--- config.mk ---
export PLATFORM = ihp-sg13g2
export DESIGN_NAME = up_down_counter_param
export DESIGN_NICKNAME = d
export VERILOG_FILES = /design/src/rtl/counter_pkg.sv /design/src/rtl/up_down_counter_param.sv
export SDC_FILE = /design/constraint.sdc
export NUM_CORES = 1
export LEC_CHECK = 0
export BUFFER_PORTS_ARGS = -buffer_cell sg13g2_buf_4
export CAP_MARGIN = 20
export CORE_AREA = 20 20 83 86
export CTS_CLUSTER_SIZE = 4
export DETAILED_ROUTE_END_ITERATION = 8
export DIE_AREA = 0 0 103 106
export SLEW_MARGIN = 0
export SYNTH_ARGS = -nofsm -noshare
export SYNTH_HDL_FRONTEND = slang
export SYNTH_SLANG_ARGS = --single-unit
--- constraint.sdc ---
create_clock -name Clk -period 2.6 [get_ports Clk]
set_input_delay 0.26 -clock Clk [delete_from_list [all_inputs] [get_ports Clk]]
set_output_delay 0.26 -clock Clk [all_outputs]
set_load 0.005 [all_outputs]
--- src/rtl/counter_pkg.sv ---
// ---------------------------------------------------------------------------
// counter_pkg
// Shared definitions for the parametrised up/down counter family.
//   DIR_UP / DIR_DN : encoding of the up_dn direction input.
//   clamp_load      : limits a parallel-load value to the top of the count
//                     range (min(val, modulus-1)).
// ---------------------------------------------------------------------------
package counter_pkg;

   localparam logic DIR_UP = 1'b1;
   localparam logic DIR_DN = 1'b0;

   // 64-bit arguments so that MODULUS == 2**32 (WIDTH = 32) is representable.
   function automatic logic [63:0] clamp_load(input logic [63:0] val,
                                              input logic [63:0] modulus);
      return (val > (modulus - 64'd1)) ? (modulus - 64'd1) : val;
   endfunction

endpackage : counter_pkg

--- src/rtl/up_down_counter_param.sv ---
// ---------------------------------------------------------------------------
// up_down_counter_param
// Configurable-width modulo-MODULUS up/down counter with synchronous clear,
// parallel load (clamped to MODULUS-1), count enable, and either wrap or
// saturate behaviour at the range ends.
//
// Parameters
//   WIDTH    : counter width in bits (1..32)
//   MODULUS  : count range is 0..MODULUS-1, 2 <= MODULUS <= 2**WIDTH
//   SATURATE : 0 = wrap at the range ends, 1 = hold at the range ends
//
// Ports
//   Clk      in   rising-edge clock
//   rst      in   asynchronous active-high reset
//   clr      in   synchronous clear to 0 (highest priority)
//   load     in   synchronous parallel load of load_val
//   load_val in   value to load, clamped to MODULUS-1
//   en       in   count enable (lowest priority)
//   up_dn    in   1 = count up, 0 = count down
//   count    out  registered count value
//   tc       out  combinational terminal count (next enabled step hits an end)
//   wrap     out  registered one-cycle pulse after a wrap (SATURATE=0 only)
//   sat      out  registered level while held at an end (SATURATE=1 only)
// ---------------------------------------------------------------------------
module up_down_counter_param
   import counter_pkg::*;
#(
   parameter int     WIDTH    = 4,
   parameter longint MODULUS  = 16,
   parameter bit     SATURATE = 1'b0
) (
   input  logic             Clk,
   input  logic             rst,
   input  logic             clr,
   input  logic             load,
   input  logic [WIDTH-1:0] load_val,
   input  logic             en,
   input  logic             up_dn,
   output logic [WIDTH-1:0] count,
   output logic             tc,
   output logic             wrap,
   output logic             sat
);

   localparam logic [WIDTH-1:0] MAX_CNT = WIDTH'(MODULUS - 1);
   localparam logic [WIDTH-1:0] ONE     = WIDTH'(1);

   logic             at_top;
   logic             at_bottom;
   logic             at_end;
   logic [WIDTH-1:0] load_clamped;

   // All end-of-range compares are done at WIDTH bits, so MODULUS == 2**WIDTH
   // wraps naturally without needing a carry bit.
   always_comb begin
      at_top       = (count == MAX_CNT);
      at_bottom    = (count == '0);
      at_end       = (up_dn == DIR_UP) ? at_top : at_bottom;
      load_clamped = WIDTH'(clamp_load(64'(load_val), 64'(MODULUS)));
   end

   assign tc = en & at_end;

   // NOTE: state registers use non-blocking assignments so every register in
   // this block samples the pre-edge values of count/at_end, regardless of
   // statement order.
   always_ff @(posedge Clk or posedge rst) begin
      if (rst) begin
         count <= '0;
         wrap  <= 1'b0;
         sat   <= 1'b0;
      end else if (clr) begin
         count <= '0;
         wrap  <= 1'b0;
         sat   <= 1'b0;
      end else if (load) begin
         count <= load_clamped;
         wrap  <= 1'b0;
         sat   <= 1'b0;
      end else if (en) begin
         if (!at_end) begin
            // Ordinary step; also a step away from a held end, so sat drops.
            count <= (up_dn == DIR_UP) ? count + ONE : count - ONE;
            wrap  <= 1'b0;
            sat   <= 1'b0;
         end else if (SATURATE) begin
            wrap  <= 1'b0;
            sat   <= 1'b1;
         end else begin
            count <= (up_dn == DIR_UP) ? '0 : MAX_CNT;
            wrap  <= 1'b1;
            sat   <= 1'b0;
         end
      end else begin
         // Idle: count and sat hold, wrap is only ever a single-cycle pulse.
         wrap <= 1'b0;
      end
   end

endmodule : up_down_counter_param

# Word level (Yosys, flattened, before mapping)
# Cells that the tools add are included.
# totals
wordCells	23
output_inout_bits	7
in_bits	10
register_bits	6
# op_classes
bitwise	1
mux	14
n_eq_ne	1
n_reduce_logical	2
add_sub_neg	2
# op_table
op	count
2-to-1 mux 4 bit	6
2-to-1 mux 1 bit	8
adder 4 x 1 -> 4 bit, second input constant	1
== test 4 bit, second input constant	1
zero test 4 bit	1
subtractor 4 x 1 -> 4 bit, second input constant	1
nonzero test 3 bit	1
bitwise AND 1 bit	1

# Longest topological paths before layout
# Gate-level depths: netlist (run 1).
# logic_depth
depth_word	6
depth_mapped	4
mapped_depth_nobuf	4

# Least setup slack after synthesis (run 1)
# OpenSTA, ideal clock, no wires.
# synth_path
path_type	register to output
from	reg count[0]
to	out tc
stages_incl_launch_ff	4
required_ps	2340
t_arrival_ps	625
path_buffers	0
slack_ps	1715
path_cell_list	dfrbpq_1 and4_2 mux2_1 and2_2
# synth_between
elab_chain_cells	3
word_cells_on_any_way	4
classes_between	eq/ne: 1; mux: 1; bitwise: 1; reduce/logical: 1
# synth_lines
item	line_no	source
from (decl)	up_down_counter_param.sv:39	output logic [WIDTH-1:0] count,
from (signal assigned)	up_down_counter_param.sv:77	count <= load_clamped;
from (signal assigned)	up_down_counter_param.sv:83	count <= (up_dn == DIR_UP) ? count + ONE : count - ONE;
from (signal assigned)	up_down_counter_param.sv:90	count <= (up_dn == DIR_UP) ? '0 : MAX_CNT;
== test 4 bit or zero test 4 bit (tied branches)	up_down_counter_param.sv:56, up_down_counter_param.sv:57	
2-to-1 mux 1 bit *	up_down_counter_param.sv:58	at_end = (up_dn == DIR_UP) ? at_top : at_bottom;
bitwise AND 1 bit *	up_down_counter_param.sv:62	assign tc = en & at_end;
to (decl)	up_down_counter_param.sv:40	output logic tc,
# Every way passes the cells marked *; elsewhere a longest branch is shown, timed or not.

# Final worst setup path (run 1)
# Same ends and word-level chain as after synthesis.

==> impl_metrics.env, run 1 <==
export IMPL_status="completed"
export IMPL_num_rows=16
export IMPL_irDropWorstVdd_mv=1.88
export IMPL_fin_total_pwr_mw=0.188
export IMPL_wl_microns=1280
export IMPL_fin_worst_skew_ns=0.00187
export IMPL_drt_first_pass_iters=3
export IMPL_area_delta_synth_final_pct=42.9
export IMPL_r2r_start="count[0]$_DFFE_PP0P_"
export IMPL_report_final_slew_viol_count=0
export IMPL_detailed_place_hpwl_microns=1080
export IMPL_crit_arrival_ns=0.92
export IMPL_fin_crit_ns=1.18
export IMPL_ioPinCount=17
export IMPL_cts_sinks=5
export IMPL_post_place_cells=50
export IMPL_end_kind="output pin"
export IMPL_synth_area_leaders="dfrbpq_1 43%, xor2_1 7.7%, and3_1 6.7%, a21oi_1 6.4%, o21ai_1 6.4%"
export IMPL_ys_types=16
export IMPL_port_buffers=15
export IMPL_grt_overflow=0
export IMPL_tns_ns=0
export IMPL_wl_metal4_microns=0
export IMPL_antenna_found_initial=0
export IMPL_holdBufCountCts=0
export IMPL_finalHoldViolCount=0
export IMPL_cts_tree="built"
export IMPL_crit_fanout=7
export IMPL_holdPathEnd="count[0]$_DFFE_PP0P_"
export IMPL_worst_setup_path_type="reg -> out"
export IMPL_max_slew_margin_pct=93.9
export IMPL_whs_path_depth=2
export IMPL_routed_via_count=278
export IMPL_drc_errors=0
export IMPL_clkLatencyLatePin_ns=0.14
export IMPL_cap_viol_max_count=0
export IMPL_r2r_end="wrap$_DFF_PP0_"
export IMPL_start_util_pct=15.0
export IMPL_synth_cells=36
export IMPL_synth_top_cell_by_area="dfrbpq_1"
export IMPL_setup_viol_count_final=0
export IMPL_diodes=0
export IMPL_synth_top_area_share_pct=43.3
export IMPL_critPathLaunchType="register"
export IMPL_min_from="clr"
export IMPL_tightest_slew_ns=0.152
export IMPL_track_usage_pct=1.83
export IMPL_dr_first_iter_drc_count=10
export IMPL_cts_setup_buffers=0
export IMPL_wl_per_cell_microns=23.7
export IMPL_ys_ff_latch=5
export IMPL_gp_congestion=0.512
export IMPL_timing_fmax_mhz=848
export IMPL_grt_max_degree=8
export IMPL_rr_worst_depth=4
export IMPL_worst_ep_required_time_ns=2.34
export IMPL_cts_buffers=3
export IMPL_total_leakage_power_nw=189
export IMPL_syn_nets=46
export IMPL_core_area_sq_um=3770
export IMPL_drv_fanout=0
export IMPL_final_cells=54
export IMPL_cts_htree_levels=1
export IMPL_syn_area_per_cell_sq_um=15.7
export IMPL_metal2_length_microns=595
export IMPL_ys_warn_count=1
export IMPL_metal3RoutedLength_microns=684
export IMPL_grt_pass1_vias=332
export IMPL_fp_dieArea_sq_um=10900
export IMPL_finalNetCount=65
export IMPL_detail_route_antenna_nets=0
export IMPL_mappedNetlistArea_sq_um=566
export IMPL_die_x_microns=103
export IMPL_path_clk_slew_ns=0.04
export IMPL_drive_gt1_share_pct=38.9
export IMPL_p_per_area_nw_per_um2=232
export IMPL_via_per_inst=5.15
export IMPL_cts_max_path_buffers=2
export IMPL_cts_resized=0
export IMPL_rsz0062_at_grt="false"
export IMPL_grt_pass1_wl_microns=2020
export IMPL_cts_root_buf="buf_2"
export IMPL_hold_path_class="in -> reg"
export IMPL_cp_startpoint="count[0]$_DFFE_PP0P_"
export IMPL_yosysSeqAreaShare_pct=43.3
export IMPL_well_tap_count=0
export IMPL_die_h_microns=106
export IMPL_r2r_slack_ns=1.68
export IMPL_finalCritPeriodShare_pct=45.3
[cells by family (layout without fill, tap and decap cells)]
group / count (synthesis) / after routing / synth area share [%]
and+or+nand+nor: 12 / 12 / 24.0
AOI/OAI and AO/OA: 8 / 8 / 12.8
DFF: 5 / 5 / 43.3
buffers and inverters: 5 / 23 / 5.13
xor gates and xnor gates: 4 / 4 / 10.3
other: 1 / 1 / 1.28
muxes: 1 / 1 / 3.21
[worst max path at each step]
stage,to,depth (start not counted)
after floorplan,tc,3
after global placement,tc,5
after detailed placement,tc,5
after CTS,tc,4
after global routing,tc,4
final,tc,4
[cell usage in the layout, fill, tap and decap left out]
cell,netlist,routed
buf_4,0,15
inv_1,4,5
dfrbpq_1,5,5
o21ai_1,4,4
a21oi_1,4,4
xor2_1,3,3
and3_1,3,3
nor3_1,3,3
buf_2,0,3
nand2_1,2,2
nor4_2,1,1
and4_2,1,1
nor2_1,1,1
xnor2_1,1,1
mux2_1,1,1
and2_2,1,1
tielo,1,1
[cell usage after synthesis]
master,instances
a21oi_1,4
inv_1,4
nand2_1,2
dfrbpq_1,5
xor2_1,3
nor4_2,1
and4_2,1
and2_2,1
mux2_1,1
nor2_1,1
tielo,1
o21ai_1,4
buf_1,1
xnor2_1,1
nor3_1,3
and3_1,3
[cell type report]
| cell class | count | area [sq um] |
|---|---|---|
| fill | 279 | 2960 |
| multi-input combinational | 25 | 285 |
| sequential | 5 | 245 |
| timing repair buffer | 15 | 218 |
| clock buffer | 3 | 27.2 |
| inverter | 4 | 21.8 |
| tie | 1 | 7.26 |
| clock inverter | 1 | 5.44 |
[routing by layer]
metal / share of wire [%] / up-vias / GRT usage, %
Metal5: 0 / - / 0
Metal4: 0 / 0 / 0
Metal3: 53 / 0 / 3.16
Metal2: 47 / 117 / 4.32
Metal1: - / 161 / -
[flip-flops by register name, summed over array words and instances (netlist names)]
register	flops
count	4
wrap	1
[per-stage QoR]
stage               area (sq um)  setup WS [ns]  hold slack, ns  utilization (%)
floorplan                    566           1.72           0.313                -
global placement             777           1.52           0.388             20.6
detailed placement           777           1.50           0.384             20.6
CTS                          809           1.40           0.252             21.4
global route                 809           1.35           0.236             21.4
finish                       809           1.42           0.250             21.4
[where the power goes]
part	total (mW)	switching [mW]	internal, mW
logic	0.0315	0.0118	0.0196
registers	0.114	0.00448	0.110
clock network	0.0422	0.0183	0.0237
[worst max-delay path, cell delays in order (launching register included)]
cell      delay (ns)
dfrbpq_1        0.26
and4_2          0.21
mux2_1          0.10
and2_2          0.11
buf_4           0.09
No activity file was read; power rests on OpenSTA's default activity.
==> inputs of run 2 (changes only) <==
- clock period: 2.6 -> 1 ns (I/O delays scaled with it)
==> run 2 against run 1 <==
Net effect:
- register-to-register slack worse by 1.5 ns
- core utilization rose by 0.91 points
- count of clock-buffer cells in the layout is the same
- setup slack lost 1.4 ns
- global-route usage rose by 0.058 points
- critical endpoint unchanged
==> impl_metrics.env, run 2 (same netlist as run 1, synthesis figures left out) <==
export IMPL_top_regs="count: 4 flops, wrap: 1 flops"
export IMPL_top_register="count"
export IMPL_total_leakage_power_nw=186
export IMPL_r2r_end="wrap$_DFF_PP0_"
export IMPL_cap_viol_max_count=0
export IMPL_cts_htree_levels=1
export IMPL_fp_dieArea_sq_um=10900
export IMPL_track_usage_pct=1.89
export IMPL_use_metal2_pct=4.32
export IMPL_timing_fmax_mhz=1070
export IMPL_hold_path_class="in -> reg"
export IMPL_core_area_sq_um=3770
export IMPL_pre_cts_ws_ns=0.106
export IMPL_drc_errors=0
export IMPL_gp_congestion=0.512
export IMPL_tightest_slew_ns=0.138
export IMPL_setup_viol_count_final=0
export IMPL_grtUsagemetal3_pct=3.36
export IMPL_num_rows=16
export IMPL_mostFrequentLayoutCells="15 x buf_4, 5 x inv_1, 4 x o21ai_1, 4 x a21oi_1, 4 x buf_1"
export IMPL_finalNetCount=69
export IMPL_cts_root_buf="buf_2"
export IMPL_irDropWorstVdd_mv=5.28
export IMPL_report_final_slew_viol_count=0
export IMPL_status="completed"
export IMPL_well_tap_count=0
export IMPL_clkLatencyLatePin_ns=0.14
export IMPL_rr_worst_depth=4
export IMPL_port_buffers=15
export IMPL_final_common_cell="buf_4"
export IMPL_crit_arrival_ns=0.84
export IMPL_metal2_length_microns=641
export IMPL_start_util_pct=15.0
export IMPL_wl_microns=1380
export IMPL_fin_worst_skew_ns=0.000705
export IMPL_crit_fanout=6
export IMPL_r2r_start="count[0]$_DFFE_PP0P_"
export IMPL_cts_max_path_buffers=2
export IMPL_holdBufCountCts=0
export IMPL_rsz0062_at_grt="false"
export IMPL_metal4_usage_pct=0
export IMPL_antenna_found_initial=0
export IMPL_cts_buffers=3
export IMPL_worst_setup_path_type="reg -> out"
export IMPL_grt_pass1_wl_microns=2070
export IMPL_die_x_microns=103
export IMPL_wl_metal4_microns=2
export IMPL_wl_per_cell_microns=23.9
export IMPL_p_per_area_nw_per_um2=593
export IMPL_ioPinCount=17
export IMPL_largest_reg_flops=4
export IMPL_path_clk_slew_ns=0.03
export IMPL_finalHoldViolCount=0
export IMPL_die_h_microns=106
export IMPL_critPathLaunchType="register"
export IMPL_metal3RoutedLength_microns=740
export IMPL_max_slew_margin_pct=94.5
export IMPL_worst_ep_required_time_ns=0.90
export IMPL_top_usage_layer="Metal2"
export IMPL_fin_total_pwr_mw=0.500
export IMPL_grt_overflow=0
export IMPL_drive_gt1_share_pct=41.4
export IMPL_diodes=0
export IMPL_drv_fanout=0
export IMPL_r2r_slack_ns=0.16
export IMPL_finalCritPeriodShare_pct=93.6
export IMPL_cts_tree="built"
export IMPL_via_per_inst=5.50
export IMPL_tns_ns=0
export IMPL_grt_max_degree=8
export IMPL_detail_route_antenna_nets=0
export IMPL_endpoint="tc"
export IMPL_end_kind="output pin"
export IMPL_area_delta_synth_final_pct=49.0
export IMPL_cp_startpoint="count[0]$_DFFE_PP0P_"
export IMPL_dr_first_iter_drc_count=15
export IMPL_fin_crit_ns=0.936
export IMPL_grt_pass1_vias=351
export IMPL_fin_ws_ns=0.0643
export IMPL_cts_sinks=5
export IMPL_whs_path_depth=2
export IMPL_routed_via_count=319
export IMPL_detailed_place_hpwl_microns=1140
export IMPL_drt_first_pass_iters=3
-- run 2: through the flow --
step / hold WS (ns) / area (sq um) / util [%] / instances
2_1_floorplan: 0.153 / 566 / - / 36
3_3_place_gp: 0.235 / 784 / 20.8 / 51
3_5_place_dp: 0.234 / 784 / 20.8 / 51
4_1_cts: 0.0823 / 818 / 21.7 / 55
5_1_grt: 0.0839 / 844 / 22.4 / 58
6_report: 0.0852 / 844 / 22.4 / 58
-- run 2: cell type report --
class / instances / area (sq um)
Timing Repair Buffer: 19 / 247
Inverter: 4 / 21.8
Fill cell: 280 / 2930
Tie cell: 1 / 7.26
Clock buffer: 3 / 27.2
Multi-Input combinational cell: 25 / 285
Sequential cell: 5 / 250
Clock inverter: 1 / 5.44
-- run 2: critical path, stage by stage, from the launching register on --
cell and delay, ns:
dfrbpq_2 0.22, and4_2 0.18, mux2_1 0.10, and2_2 0.11, buf_4 0.09
-- run 2: timing repair --
| item | CTS | global route |
|---|---|---|
| setup endpoints to repair | 1 | 1 |
| pin swaps | 0 | 1 |
| gates resized for setup | 1 | 2 |
| setup buffers | 0 | 3 |
-- run 2: report_power, final --
part | total [mW] | switching, mW | internal [mW]
Combinational | 0.0918 | 0.0368 | 0.0550
Sequential | 0.297 | 0.00829 | 0.289
Clock | 0.112 | 0.0497 | 0.0617
Total | 0.500 | 0.0948 | 0.405
-- run 2: per-layer routing --
metal | share of wire (%) | up-vias
Metal5 | 0 | -
Metal4 | 0.14 | 0
Metal3 | 53 | 2
Metal2 | 46 | 148
Metal1 | - | 169
-- run 2: worst min path at each step --
stage,startpoint,end,slack (ns)
detailed placement,clr,count[0]$_DFFE_PP0P_,0.23
floorplan,clr,count[0]$_DFFE_PP0P_,0.15
CTS,clr,count[0]$_DFFE_PP0P_,0.08
global route,clr,count[0]$_DFFE_PP0P_,0.08
finish,clr,count[0]$_DFFE_PP0P_,0.09
global placement,clr,count[0]$_DFFE_PP0P_,0.23
==> inputs of run 3 (changes only) <==
- CTS_BUF_LIST: not set -> sg13g2_buf_4 sg13g2_buf_8 sg13g2_buf_16
==> run 3 against run 2 <==
Net effect:
- setup slack worse by 0.011 ns
- sequential share of layout area is 0.56 points lower
- die area stayed put
- clock skew hardly changed
- final cell count stayed put
- critical path depth stayed put
- register-to-register slack hardly changed
==> impl_metrics.env, run 3 (same netlist as run 1, synthesis figures left out) <==
export IMPL_cpLargestDelayFamily="simple AND/OR/NAND/NOR gates"
export IMPL_cts_max_path_buffers=2
export IMPL_grt_pass1_wl_microns=2080
export IMPL_core_area_sq_um=3770
export IMPL_track_usage_pct=1.92
export IMPL_total_leakage_power_nw=186
export IMPL_irDropWorstVdd_mv=5.29
export IMPL_num_rows=16
export IMPL_status="completed"
export IMPL_tns_ns=0
export IMPL_path_clk_slew_ns=0.03
export IMPL_tightest_slew_ns=0.137
export IMPL_top_regs="count: 4 flops, wrap: 1 flops"
export IMPL_grt_overflow=0
export IMPL_drive_gt1_share_pct=41.4
export IMPL_seqPwrFrac_pct=53.8
export IMPL_wl_microns=1380
export IMPL_via_per_inst=5.48
export IMPL_largest_reg_flops=4
export IMPL_critPathLaunchType="register"
export IMPL_worstPathCellList="and4_2, mux2_1, and2_2, buf_4"
export IMPL_fill_cells=276
export IMPL_drc_errors=0
export IMPL_mostFrequentLayoutCells="18 x buf_4, 5 x inv_1, 4 x o21ai_1, 4 x a21oi_1, 4 x buf_1"
export IMPL_r2r_end="wrap$_DFF_PP0_"
export IMPL_cts_tree="built"
export IMPL_hold_path_class="in -> reg"
export IMPL_cts_sinks=5
export IMPL_final_common_cell="buf_4"
export IMPL_port_buffers=15
export IMPL_clkLatencyLatePin_ns=0.16
export IMPL_path_buf_inv=1
export IMPL_cap_viol_max_count=0
export IMPL_cp_startpoint="count[0]$_DFFE_PP0P_"
export IMPL_p_sw_mw=0.0967
export IMPL_drt_first_pass_iters=4
export IMPL_critPathMaxStageDelay_ns=0.21
export IMPL_holdBufCountCts=0
export IMPL_finalNetCount=69
export IMPL_worst_setup_path_type="reg -> out"
export IMPL_setup_viol_count_final=0
export IMPL_endpoint="tc"
export IMPL_cts_buffers=3
export IMPL_top_register="count"
export IMPL_rsz0062_at_grt="false"
export IMPL_area_delta_synth_final_pct=51.9
export IMPL_crit_fanout=6
export IMPL_detail_route_antenna_nets=0
export IMPL_report_final_slew_viol_count=0
export IMPL_timing_fmax_mhz=1060
export IMPL_die_x_microns=103
export IMPL_p_per_area_nw_per_um2=643
export IMPL_swShare_pct=17.5
export IMPL_power_frac_clock_pct=29.6
export IMPL_cts_root_buf="buf_4"
export IMPL_dr_first_iter_drc_count=12
export IMPL_crit_arrival_ns=0.85
export IMPL_grt_max_degree=8
export IMPL_ioPinCount=17
export IMPL_cts_htree_levels=1
export IMPL_max_slew_margin_pct=94.6
export IMPL_finalCritPeriodShare_pct=94.6
export IMPL_path_depth=4
export IMPL_fin_worst_skew_ns=0.000786
export IMPL_well_tap_count=0
export IMPL_detailed_place_hpwl_microns=1140
export IMPL_cp_slowest_cell="dfrbpq_2"
export IMPL_diodes=0
export IMPL_grt_pass1_vias=354
export IMPL_gp_congestion=0.512
export IMPL_r2r_slack_ns=0.16
export IMPL_fin_crit_ns=0.946
export IMPL_pwr_share_comb_pct=16.6
export IMPL_drv_fanout=0
export IMPL_worst_ep_required_time_ns=0.90
export IMPL_end_kind="output pin"
export IMPL_fp_dieArea_sq_um=10900
export IMPL_rr_worst_depth=4
export IMPL_start_util_pct=15.0
export IMPL_utilization_pct=22.8
export IMPL_p_int_mw=0.456
export IMPL_r2r_start="count[0]$_DFFE_PP0P_"
export IMPL_finalHoldViolCount=0
export IMPL_wl_per_cell_microns=23.9
export IMPL_antenna_found_initial=0
export IMPL_die_h_microns=106
export IMPL_routed_via_count=318
[run 3: cell types whose count changed in the layout (fill, tap and decap cells not counted)]
cell,delta
buf_2,-3
buf_4,+3
[run 3: per-layer routing]
layer	part of all wire, %	routed length (microns)	vias to the layer above	track usage, %
Metal5	0	0	-	0
Metal4	0.36	5	0	0
Metal3	54	741	2	3.46
Metal2	46	636	146	4.32
Metal1	-	-	170	-
[run 3: how the worst min path moves through the flow]
stage          startpoint              endpoint  cells past startpoint
3_5_place_dp          clr  count[0]$_DFFE_PP0P_                      2
2_1_floorplan         clr  count[0]$_DFFE_PP0P_                      1
6_report              clr  count[0]$_DFFE_PP0P_                      2
5_1_grt               clr  count[0]$_DFFE_PP0P_                      2
4_1_cts               clr  count[0]$_DFFE_PP0P_                      2
3_3_place_gp          clr  count[0]$_DFFE_PP0P_                      2
[run 3: cell type report]
cell class | count | area (sq um) | share of cell area, %
Clock buffer | 3 | 43.5 | 5.06
Clock inverter | 1 | 5.44 | 0.633
Inverter | 4 | 21.8 | 2.53
Multi-Input combinational cell | 25 | 285 | 33.1
Sequential cell | 5 | 250 | 29.1
Tie cell | 1 | 7.26 | 0.844
Timing Repair Buffer | 19 | 247 | 28.7
[run 3: through the flow]
| step | cells | area (sq um) | power [mW] | hold slack (ns) | setup WS [ns] |
|---|---|---|---|---|---|
| 2_1_floorplan | 36 | 566 | 0.334 | 0.153 | 0.147 |
| 3_3_place_gp | 51 | 784 | 0.385 | 0.235 | 0.136 |
| 3_5_place_dp | 51 | 784 | 0.385 | 0.234 | 0.106 |
| 4_1_cts | 55 | 838 | 0.556 | 0.0690 | 0.0166 |
| 5_1_grt | 58 | 860 | 0.582 | 0.0766 | 0.000826 |
| 6_report | 58 | 860 | 0.553 | 0.0719 | 0.0535 |
[run 3: power groups by stage]
stage               Clock [mW]  Combinational [mW]  Sequential, mW
floorplan                    0              0.0361           0.298
global placement             0              0.0862           0.299
detailed placement           0              0.0863           0.299
CTS                      0.169              0.0872           0.300
global route             0.181               0.102           0.299
finish                   0.164              0.0918           0.297
[run 3: repair_timing]
| item | CTS | global route |
|---|---|---|
| endpoints found under the setup margin | 1 | 1 |
| setup buffers | 0 | 3 |
| pin swaps | 1 | 1 |
| resized for setup | 3 | 0 |
